--- src/rtl/mem_master.sv ---
// CPU-side load/store initiator for the byte-addressed block RAM.
// One request at a time: range check, one-cycle RAM strobe, load capture and extend.
module mem_master #(
  parameter int MEM_BYTES = 2048,
  parameter int ADDR_W    = 16
) (
  input  logic              I_clk,
  input  logic              I_reset,
  input  logic              I_req,
  output logic              O_ready,
  input  logic              I_we,
  input  logic [1:0]        I_size,
  input  logic              I_signed,
  input  logic [ADDR_W-1:0] I_addr,
  input  logic [15:0]       I_wdata,
  output logic              O_done,
  output logic              O_fault,
  output logic [15:0]       O_rdata,
  output logic              O_ram_enable,
  output logic              O_ram_write,
  output logic [1:0]        O_ram_size,
  output logic [15:0]       O_ram_addr,
  output logic [15:0]       O_ram_wdata,
  input  logic [15:0]       I_ram_rdata
);

  typedef enum logic [1:0] {
    ST_IDLE,
    ST_ISSUE,
    ST_CAPTURE,
    ST_DONE
  } state_t;

  localparam logic [ADDR_W:0] LP_LIM = (ADDR_W+1)'(MEM_BYTES);

  state_t            r_state;
  state_t            w_state_nxt;
  logic              r_signed;
  logic              w_accept;
  logic              w_legal;
  logic              w_size_ok;
  logic [ADDR_W:0]   w_addr_x;
  logic [ADDR_W:0]   w_addr_p1;
  logic [15:0]       w_ext;

  assign O_ready  = I_reset && (r_state == ST_IDLE);
  assign w_accept = O_ready && I_req;

  // addr+1 is one bit wider so the top address cannot wrap back into range
  assign w_addr_x  = {1'b0, I_addr};
  assign w_addr_p1 = w_addr_x + (ADDR_W+1)'(1);
  assign w_size_ok = (I_size == 2'd1) || (I_size == 2'd2);
  assign w_legal   = w_size_ok
                   && (w_addr_x < LP_LIM)
                   && !((I_size == 2'd2) && (w_addr_p1 >= LP_LIM));

  always_comb begin
    w_state_nxt = r_state;
    unique case (r_state)
      ST_IDLE: begin
        if (w_accept) begin
          w_state_nxt = w_legal ? ST_ISSUE : ST_DONE;
        end
      end
      ST_ISSUE:   w_state_nxt = ST_CAPTURE;
      ST_CAPTURE: w_state_nxt = ST_DONE;
      ST_DONE:    w_state_nxt = ST_IDLE;
      default:    w_state_nxt = ST_IDLE;
    endcase
  end

  always_ff @(posedge I_clk) begin
    if (!I_reset) begin
      r_state <= ST_IDLE;
    end else begin
      r_state <= w_state_nxt;
    end
  end

  always_comb begin
    w_ext = I_ram_rdata;
    unique case (1'b1)
      (O_ram_size == 2'd1) && r_signed:
        w_ext = {{8{I_ram_rdata[7]}}, I_ram_rdata[7:0]};
      (O_ram_size == 2'd1) && !r_signed:
        w_ext = {8'h00, I_ram_rdata[7:0]};
      default:
        w_ext = I_ram_rdata;
    endcase
  end

  always_ff @(posedge I_clk) begin
    if (!I_reset) begin
      O_ram_enable <= 1'b0;
      O_ram_write  <= 1'b0;
      O_ram_size   <= 2'd1;
      O_ram_addr   <= '0;
      O_ram_wdata  <= '0;
      O_done       <= 1'b0;
      O_fault      <= 1'b0;
      O_rdata      <= '0;
      r_signed     <= 1'b0;
    end else begin
      O_ram_enable <= (w_state_nxt == ST_ISSUE);
      O_done       <= (w_state_nxt == ST_DONE);
      O_fault      <= w_accept && !w_legal;
      if (w_accept) begin
        r_signed <= I_signed;
        // rejected requests leave the RAM port untouched
        if (w_legal) begin
          O_ram_write <= I_we;
          O_ram_size  <= I_size;
          O_ram_addr  <= 16'(I_addr);
          O_ram_wdata <= I_wdata;
        end
      end
      if ((r_state == ST_CAPTURE) && !O_ram_write) begin
        O_rdata <= w_ext;
      end
    end
  end

endmodule

--- config.mk ---
export PLATFORM = ihp-sg13g2
export DESIGN_NAME = mem_master
export DESIGN_NICKNAME = d
export VERILOG_FILES = /design/src/rtl/mem_master.sv
export SDC_FILE = /design/constraint.sdc
export NUM_CORES = 1
export LEC_CHECK = 0
export ABC_AREA = 1
export BUFFER_PORTS_ARGS = -buffer_cell sg13g2_buf_2
export CAP_MARGIN = 5
export CORE_MARGIN = 18
export CORE_UTILIZATION = 46
export CTS_CLUSTER_DIAMETER = 150
export DETAILED_ROUTE_END_ITERATION = 8
export PLACE_DENSITY = 0.77
export SLEW_MARGIN = 5
export SYNTH_ARGS = -nofsm -noshare
export SYNTH_HDL_FRONTEND = slang
export SYNTH_SLANG_ARGS = --single-unit
--- constraint.sdc ---
create_clock -name I_clk -period 1 [get_ports I_clk]
set_input_delay 0.05 -clock I_clk [delete_from_list [all_inputs] [get_ports I_clk]]
set_output_delay 0.05 -clock I_clk [all_outputs]
set_load 0.01 [all_outputs]
Yosys cells after proc, flatten, opt, wreduce, memory -nomap -nowiden:

Index checks and enable logic that the tools add are counted.

* bits in registers: 57
* input bits: 55

* add/sub/neg operators: 1
* order comparisons: 2
* equality and inequality tests: 8
* mux-type cells: 4
* reductions and logical operators: 16

Operators by type and width (count)
* $pmux 16 s2: 1
* $add 16x1->17 const B: 1
* $ge 17x12->1 const B: 1
* $lt 16x12->1 const B: 1
* $logic_and 1x1->1: 9
* $eq 2x1->1 const B: 4
* $eq 2x2->1 const B: 4
* $pmux 2 s4: 1
* $logic_not 1->1: 4
* $mux 2: 2
* $logic_not 2->1: 1
* $reduce_and 2->1: 1
* $logic_or 1x1->1: 1

Logic depth before layout (Yosys ltp):

Gate-level depths: netlist (run 1).

* depth after elaboration: 9
* depth in mapped cells: 11
* mapped depth without buffers: 9

Worst setup path before layout (run 1):

No wires, ideal clock.

* path kind: register to register
* start: reg r_state[0]
* end: reg O_ram_write
* library setup time: 121 ps
* arrival time: 896 ps
* required time: 879 ps
* slack: -17 ps
* stages on the path, launching flop included: 10
* path buffers: 2
* cells stage by stage: dfrbpq_1 nor3_2 nand2_2 inv_2 nand4_1 buf_2 buf_4 nand2_1 nand2_1 nor2b_1

* word-level cells in the longest chain between the ends: 4

Ends and longest elaborated chain
* start: declaration: line 36 `state_t r_state;`
* start signal: assignment: line 76 `r_state <= w_state_nxt;`
* $logic_not 2->1: line 46 `assign O_ready = I_reset && (r_state == ST_IDLE);`
* $logic_and 1x1->1: line 46
* via O_ready: line 10 `output logic O_ready,`
* $logic_and 1x1->1: line 47 `assign w_accept = O_ready && I_req;`
* $reduce_and 2->1 (no line)
* end signal: assignment: line 111 `O_ram_write <= I_we;`
* end: declaration: line 20 `output logic O_ram_write,`

The timed path passes the listed nets, and every way through them passes these cells.
A chain may end at the register's enable or synchronous reset.

Worst setup path after layout (run 1):

* start: reg r_state[1]
* end: reg O_ram_addr[7]

* word-level cells in the longest chain between the ends: 4

Ends and longest elaborated chain
* $logic_not 2->1: line 46
* $logic_and 1x1->1: line 46
* $logic_and 1x1->1: line 47
* $reduce_and 2->1 (no line)
* end signal: assignment: line 113 `O_ram_addr <= 16'(I_addr);`
* end: declaration: line 22 `output logic [15:0] O_ram_addr,`

No other way between the ends.

==> out/results.ini, run 1 <==
[grt]
grt_overflow=0
grt_pass1_wl_um=19000
grt_max_degree=17
grt_usage_pct=8.66
antenna_found_initial=0
grt_pass1_vias=2971

[synthesis]
ys_warn_count=1
synthCells=347
synth.top_cell.area_share_pct=54.6
synth_cell_types=23
synth_simple_gate_area_share_pct=26.1
synth_comb_area_leader=simple AND/OR/NAND/NOR gates
synth_xor_area_share_pct=0.284
netlist_top_cells_area=dfrbpq_1 (55%), nand2_1 (11%), inv_1 (8.5%), nand4_1 (6.4%), nor2b_1 (5.3%)
netlist_area_um2=5120
synth_compound_area_share_pct=6.35
synthMuxAreaShare_pct=0
synth_seq_cells=57
ys_seq_area_share_pct=54.6
synth_area_leader_cell=dfrbpq_1
syn_area_per_cell_um2=14.7

[finish]
multiInputGateArea_um2=1880
drive_above_1_share_pct=35.3
register_area_um2=2800
finalNetCount=654
antenna_cells=0
syn_to_final_growth_pct=61.0
fin_cells=604
final_cell_area_um2=8240
fillers=456

[timing]
finalHoldViolCount=0
final-max-slew-violation-count=0
period_needed_ps=1080
slew_headroom_pct=90.8
setup_violations=30
period_share_pct=108
finalWorstSetupSlack_ps=-78.1
worstMarginPinSlew_ps=232
rsz0062_at_grt=yes
max_freq_mhz=928
finalClockSkew_ps=3.27
drv_fanout=1

[setup_path]
cp_slowest_cell=dfrbpq_2
crit_required_ps=1200
max_stage_delay_ps=200
end_kind=flop
crit_path_max_fanout=5
path_buf_inv=3
crit_chain=nor3_2 > nand2_2 > inv_2 > nand4_1 > buf_4 > buf_8 > nand2_2 > nand2_2 > nor2b_1
cp_common_cell=nand2_2
critPathArrivalTime_ps=1280
crit_type=reg2reg
crit_family=simple AND/OR/NAND/NOR gates
cp-start-kind=flop

[cts]
clk_path_buf_depth=2
clockRootBuffer=buf_4
htree_levels=4
cts_made_buffers=17
numClockSinks=57
cts_tree=built
clock_latency_ps=330
clk_pin_slew_ps=30

[floorplan]
core_region_area_um2=10700
ios=110
taps=0
num_rows=27
die_h_um=141
initial_core_util_pct=47.7
dieWidth_um=141
design.die.area_um2=20000

[status]
violations=max-fanout violations, negative setup slack
status=finished with violations

[route]
drtIter0Drc=160
firstDrtPassIters=4
drt_wl_total_um=12700
drc_errors=0
ant_nets=0
avgRoutedWirePerCell_um=21.0
via_per_inst=4.89
vias=2951

[place]
io_buffer_count=109
gp_congestion=0.545
place_inst=535
place_area_um2=6770
hpwl_um=9220

[power]
p_leak_nw=231
ir_drop_mv=7.32
power.density_nw_per_um2=764

[flow_run]
drv_cap=0

[min_path]
hold_path_class=in2reg

==> state kept, by name, summed over array words and instances, names as in the netlist <==
signal        cells
r_state           2
O_ram_write       1
O_ram_wdata      16
O_rdata          16
O_ram_enable      1
r_signed          1
O_done            1
O_ram_addr       16
O_ram_size        2
O_fault           1
==> path summary, 6_finish.rpt <==
check / startpoint / endpoint / slack (ps) / depth (start not counted)
hold / removal: I_wdata[12] / O_ram_wdata[12] / 10 / 4
setup reg to reg: r_state[1] / O_ram_addr[7] / -80 / 9
hold reg to reg: O_ram_addr[15] / O_ram_addr[15] / 280 / 1
setup / recovery: r_state[1] / O_ram_addr[7] / -80 / 9
==> Yosys cell counts, drive strengths merged <==
| cell type | instances |
|---|---|
| nand2b | 2 |
| inv | 82 |
| or3 | 1 |
| a221oi | 8 |
| dfrbpq | 57 |
| a21oi | 12 |
| and3 | 5 |
| nand2 | 77 |
| tiehi | 1 |
| nor2b | 30 |
| nor3 | 2 |
| o21ai | 11 |
| xnor2 | 1 |
| buf | 21 |
| nand4 | 30 |
| nand3 | 2 |
| nor2 | 5 |
==> cells by family after synthesis <==
family                    Yosys count
AOI/OAI and AO/OA                  31
xor gates and xnor gates            1
buffers and inverters             103
DFF                                57
other                               1
and+or+nand+nor                   154
==> power by group <==
| part | internal [W] | switching, W |
|---|---|---|
| Clock | 0.00122 | 0.000685 |
| Sequential | 0.00336 | 0.0000722 |
| Combinational | 0.000430 | 0.000522 |
==> layout make-up <==
cell class,instances,area share [%]
Sequential cell,57,34.0
Timing Repair Buffer,198,27.5
Multi-Input combinational cell,186,22.8
Inverter,82,5.49
Tie cell,57,5.02
Clock buffer,17,4.76
Clock inverter,7,0.463
==> per-stage QoR <==
step                      TNS, ps  setup slack (ps)  total power (W)  hold slack [ps]  utilization [%]
after detailed placement    -1260             -68.8          0.00426              248             63.1
final                       -1600             -78.1          0.00629             10.2             76.8
after CTS                   -1110             -44.4          0.00629            0.750             74.9
after floorplan                 0              8.80          0.00385              163                -
after global routing        -4480              -166          0.00654             11.3             76.8
after global placement      -1060             -78.2          0.00423              241             63.1
==> cells in the final DEF, fill, tap and decap left out, types with 2 or more instances in the layout <==
cell,n
nor2_1,5
buf_4,4
nand2_2,56
and3_1,5
buf_2,119
a221oi_1,8
nor2b_1,29
tiehi,57
nand2b_1,2
dfrbpq_1,55
nand3_1,2
a21oi_1,12
buf_1,22
nand2_1,21
inv_2,3
o21ai_1,11
nand4_1,30
dlygate4sd3_1,43
dfrbpq_2,2
inv_1,86
buf_8,26
==> tightest hold or removal path, cell delays in order <==
cell	delay, ps
buf_2	50
inv_1	30
nand4_1	40
nor2b_1	90
==> metal layers <==
layer	vias up	part of all wire, %	routed length, µm	track usage, %
Metal3	94	39	4990	12.5
Metal2	1285	57	7280	23.3
Metal5	-	0.063	8	0
Metal1	1570	-	-	-
Metal4	2	3.3	417	0.0936
==> timing repair <==
item | 4_1_cts | 5_1_grt
gates resized for setup | 28 | 46
hold endpoints to repair | 42 | 1
pin swaps | 2 | 2
hold buffers | 42 | 1
setup endpoints to repair | 35 | 48
setup buffers | 4 | 1
No activity file was read; power rests on OpenSTA's default activity.
==> run 2: changes to the inputs <==
GPL_TIMING_DRIVEN = 0   (was not set)
SKIP_LAST_GASP = 1   (was not set)
==> run 2 against run 1 <==
Compared with the run above:
- the run still ends with max-fanout violations, negative setup slack unresolved
- register-to-register slack worse by 90 ps
- die area stayed put
- largest cell class unchanged
- critical path type unchanged
- highest routed layer is now Metal4
- worst hold slack better by 39 ps
==> out/results.ini, run 2 (synthesis results as in run 1) <==
[grt]
use_metal2_pct=25.7
grtUsagemetal4_pct=0.0234
antenna_found_initial=0
grt_pass1_vias=3174
grt_overflow=0
metal3_usage_pct=13.7
grt_usage_pct=9.51
gr-max-usage-layer=Metal2
grt_max_degree=17
grt_pass1_wl_um=20800

[power]
ir_drop_mv=7.48
p_leak_nw=223
power.density_nw_per_um2=762

[floorplan]
taps=0
ios=110
die_h_um=141
core_region_area_um2=10700
dieWidth_um=141
num_rows=27
design.die.area_um2=20000
initial_core_util_pct=47.7

[timing]
max_freq_mhz=855
rsz0062_at_grt=yes
finalWorstSetupSlack_ps=-169
period_share_pct=117
finalClockSkew_ps=2.42
drv_fanout=1
worstMarginPinSlew_ps=280
setup_violations=41
finalHoldViolCount=0
final-max-slew-violation-count=0
slew_headroom_pct=88.8
period_needed_ps=1170

[cts]
cts_made_buffers=17
htree_levels=4
clock_latency_ps=330
cts_tree=built
clk_path_buf_depth=2
clockRootBuffer=buf_4
clk_pin_slew_ps=30
numClockSinks=57

[place]
dp_slack_ps=-608
io_buffer_count=108
place_area_um2=6700
hpwl_um=9590
gp_congestion=0.547
place_inst=533

[finish]
drive_above_1_share_pct=30.8
antenna_cells=0
final_cell_area_um2=8400
most-common-layout-cells=buf_2 (116), inv_1 (87), tiehi (57)
finalNetCount=666
fin_cells=616
mostFrequentLayoutCell=buf_2
syn_to_final_growth_pct=64.2
fillers=439
reg_top3=O_ram_addr (16), O_ram_wdata (16), O_rdata (16)
final_util_pct=78.3

[route]
ant_nets=0
drc_errors=0
vias=2977
drt_wl_total_um=13400
firstDrtPassIters=4
drtIter0Drc=176
via_per_inst=4.83
avgRoutedWirePerCell_um=21.8

[setup_path]
crit_type=reg2reg
reg2regPathDepth=11
cp-start-kind=flop
critPathArrivalTime_ps=1370
path_buf_inv=5
cp_slowest_cell=dfrbpq_2
crit_chain=nor3_2 > nand2_2 > inv_4 > nand4_1 > buf_4 > buf_16 > buf_16 > buf_16 > nand2_2 > nand2_2 > nor2b_1
crit_required_ps=1200
crit_family=simple AND/OR/NAND/NOR gates
path_depth=11
max_stage_delay_ps=200
crit_path_max_fanout=8
end_kind=flop

[min_path]
hold_path_class=in2reg
hold_path_depth=4

[status]
status=finished with violations
violations=max-fanout violations, negative setup slack

[flow_run]
drv_cap=0

## run 2: cell count changes in the layout (fill, tap and decap cells not counted), sizes merged
cell | before | now
dlygate4sd3 | 43 | 46
buf | 172 | 181
## run 2: per-stage QoR
step	setup TNS, ps	total power, W	hold WS [ps]
2_1_floorplan	0	0.00385	163
3_3_place_gp	-2580	0.00418	221
3_5_place_dp	-20140	0.00426	207
4_1_cts	-4060	0.00641	8.56
5_1_grt	-7580	0.00668	33.7
6_report	-4250	0.00640	49.6
## run 2: repair_timing
item,in CTS,in global routing
setup endpoints to repair,49,50
gates resized for setup,51,25
hold buffers,46,0
pin swaps,8,4
setup buffers,23,4
hold endpoints to repair,45,0
## run 2: worst register-to-register path: cells and delay by family, from the launching register on
family / cells / stage delay [ps]
AND/OR/NAND/NOR: 6 / 440
flip-flops: 1 / 200
buffers and inverters: 5 / 370
## run 2: area by class of cell
cell class | count | area (µm²) | area share (%)
clock buffers | 17 | 392 | 4.67
multi-input cells | 186 | 1810 | 21.5
flip-flops and latches | 57 | 2800 | 33.3
repair buffers | 191 | 2240 | 26.7
tie cells | 57 | 414 | 4.92
plain buffers | 19 | 256 | 3.05
clock inverters | 7 | 38.1 | 0.454
inverters | 82 | 454 | 5.40
## run 2: worst paths after layout
check             start        endpoint  slack (ps)
max          r_state[0]  O_ram_wdata[9]        -170
min           I_addr[3]   O_ram_addr[3]          50
max reg2reg  r_state[0]  O_ram_wdata[9]        -170
min reg2reg  O_rdata[6]      O_rdata[6]         280
## run 2: power by group
group / switching [W] / internal [W]
clock: 0.000683 / 0.00122
sequential: 0.0000657 / 0.00336
combinational: 0.000572 / 0.000499
total: 0.00132 / 0.00508
## run 2: per-layer routing
layer / up-vias / wire length (µm)
Metal2: 1309 / 7570
Metal3: 71 / 5510
Metal5: - / 0
Metal4: 0 / 333
Metal1: 1597 / -
==> run 3: changes to the inputs <==
ABC_AREA = 0   (was 1)
CORE_MARGIN = not set   (was 18)
CORE_UTILIZATION = 45   (was 46)
PLACE_DENSITY = 0.76   (was 0.77)
==> run 3 against run 2 <==
Compared with the run above:
- clock power is 8% higher
- sequential cell count unchanged
- the run still ends with max-fanout violations, negative setup slack unresolved
- largest cell class unchanged
- clock skew is 3.2 ps higher
- die area decreased by 3.0%
==> out/results.ini, run 3 <==
[finish]
final_util_pct=78.0
register_area_um2=2800
fillers=426
final_cell_area_um2=8250
multiInputGateArea_um2=1970
finalNetCount=561
antenna_cells=0
syn_to_final_growth_pct=68.4
reg_top3=O_ram_addr (16), O_ram_wdata (16), O_rdata (16)
drive_above_1_share_pct=33.7
most-common-layout-cells=buf_2 (112), and2_1 (66), tiehi (57)
mostFrequentLayoutCell=buf_2

[grt]
antenna_found_initial=0
grt_overflow=0
grt_max_degree=17
grt_usage_pct=8.37
grt_pass1_vias=2548
grt_pass1_wl_um=17800

[route]
avgRoutedWirePerCell_um=24.0
via_per_inst=4.71
drtIter0Drc=96
drt_wl_total_um=12500
drc_errors=0
ant_nets=0
vias=2444
firstDrtPassIters=6

[power]
p_leak_nw=227
p_sw_w=0.000998
p_seq_share_pct=54.7
ir_drop_mv=7.44
clock_power_share_pct=35.3
intPower_w=0.00483
power.density_nw_per_um2=706
swShare_pct=17.1
comb_power_share_pct=9.9

[setup_path]
crit_path_max_fanout=8
cp_slowest_cell=dfrbpq_2
crit_chain=buf_8 > inv_8 > nor3_2 > buf_8 > buf_16 > nor2b_2 > buf_8 > a21oi_2
end_kind=flop
cp-start-kind=flop
max_stage_delay_ps=210
crit_type=reg2reg
crit_required_ps=1210
critPathArrivalTime_ps=1250
cp_common_cell=buf_8

[synthesis]
synth_ff_type=dfrbpq_1
ys_seq_area_share_pct=57.0
netlist_area_um2=4900
syn_area_per_cell_um2=20.3
synth_cell_types=24
synth_seq_cells=57
netlist_top_cells_area=dfrbpq_1 (57%), and2_1 (12%), mux2_1 (11%), mux2_2 (3.3%), a21oi_1 (2.0%)
synth_most_common_cell=and2_1
synth_common_cells=and2_1 (66), dfrbpq_1 (57), mux2_1 (31)
synth.top_cell.area_share_pct=57.0
synthCells=242
synth_area_leader_cell=dfrbpq_1
ys_warn_count=1

[timing]
finalClockSkew_ps=5.58
setup_violations=46
finalHoldViolCount=0
slew_headroom_pct=92.4
max_freq_mhz=954
finalWorstSetupSlack_ps=-48.0
rsz0062_at_grt=yes
final-max-slew-violation-count=0
worstMarginPinSlew_ps=190
period_needed_ps=1050
drv_fanout=1
period_share_pct=105
holdWs_ps=17.8
fin_setup_tns_ps=-1320

[floorplan]
taps=0
core_region_area_um2=10600
design.die.area_um2=19400
initial_core_util_pct=46.3
num_rows=27
dieWidth_um=139
die_h_um=139
ios=110

[place]
hpwl_um=8480
gp_congestion=0.550
place_area_um2=6400
io_buffer_count=109

[cts]
cts_tree=built
clockRootBuffer=buf_4
clk_pin_slew_ps=30
cts_made_buffers=17
clk_path_buf_depth=2
htree_levels=4
numClockSinks=57
clock_latency_ps=330

[flow_run]
drv_cap=0

[status]
violations=max-fanout violations, negative setup slack
status=finished with violations

[min_path]
hold_path_class=in2reg

## run 3: cell type report
| type | count | share of cell area [%] |
|---|---|---|
| multi-input combinational | 167 | 23.9 |
| sequential | 57 | 33.9 |
| tie | 57 | 5.01 |
| buffer | 13 | 2.75 |
| inverter | 4 | 0.440 |
| timing repair buffer | 189 | 28.1 |
| clock inverter | 7 | 0.462 |
| clock buffer | 25 | 5.45 |
## run 3: power by group through the flow
| stage | Clock [W] | Sequential [W] | Combinational, W |
|---|---|---|---|
| finish | 0.00206 | 0.00319 | 0.000577 |
| global route | 0.00220 | 0.00319 | 0.000623 |
| CTS | 0.00206 | 0.00319 | 0.000496 |
| detailed placement | 0 | 0.00322 | 0.000360 |
| global placement | 0 | 0.00321 | 0.000342 |
| floorplan | 0 | 0.00322 | 0.000181 |
## run 3: metal layers
| layer | wire [µm] | vias up | part of all wire, % | global-route usage [%] |
|---|---|---|---|---|
| Metal1 | - | 1335 | - | - |
| Metal2 | 7160 | 1063 | 57 | 22.0 |
| Metal3 | 5120 | 46 | 41 | 12.6 |
| Metal4 | 184 | 0 | 1.5 | 0 |
| Metal5 | 0 | - | 0 | 0 |
## run 3: cells by family (layout without fill, tap and decap cells)
family                 after synthesis  in the layout  synth area share, %
buffers and inverters               17            238                 3.81
flip-flops                          57             57                 57.0
multiplexers                        39             39                 14.7
XOR/XNOR                             1              1                0.296
AO/OA/AOI/OAI                       21             21                 3.89
AND/OR/NAND/NOR                    106            106                 20.1
other                                1             57                0.148
## run 3: through the flow
step,setup WS (ps),power (W),instances
after floorplan,-8.85,0.00340,298
after global placement,-188,0.00356,407
after detailed placement,-433,0.00358,421
after CTS,-25.1,0.00575,507
after global routing,-108,0.00601,519
final,-48.0,0.00582,519
## run 3: worst paths after layout
| check | end | slack [ps] | cells past startpoint | from |
|---|---|---|---|---|
| setup / recovery | O_rdata[10] | -50 | 8 | r_state[1] |
| hold / removal | O_fault | 20 | 5 | I_addr[0] |
| setup reg to reg | O_rdata[10] | -50 | 8 | r_state[1] |
| hold reg to reg | O_ram_addr[15] | 280 | 1 | O_ram_addr[15] |
## run 3: repair_timing
item / in CTS / in global routing
resized for setup: 26 / 18
endpoints found under the setup margin: 48 / 48
setup buffers: 10 / 11
hold buffers: 44 / 1
pin swaps: 3 / 4
hold endpoints to repair: 47 / 1
## run 3: worst max-delay path: cells and delay by family (launching register included)
family	cells	cell delay, ps
buffers and inverters	5	410
AND/OR/NAND/NOR	2	260
flip-flops	1	210
AO/OA/AOI/OAI	1	50
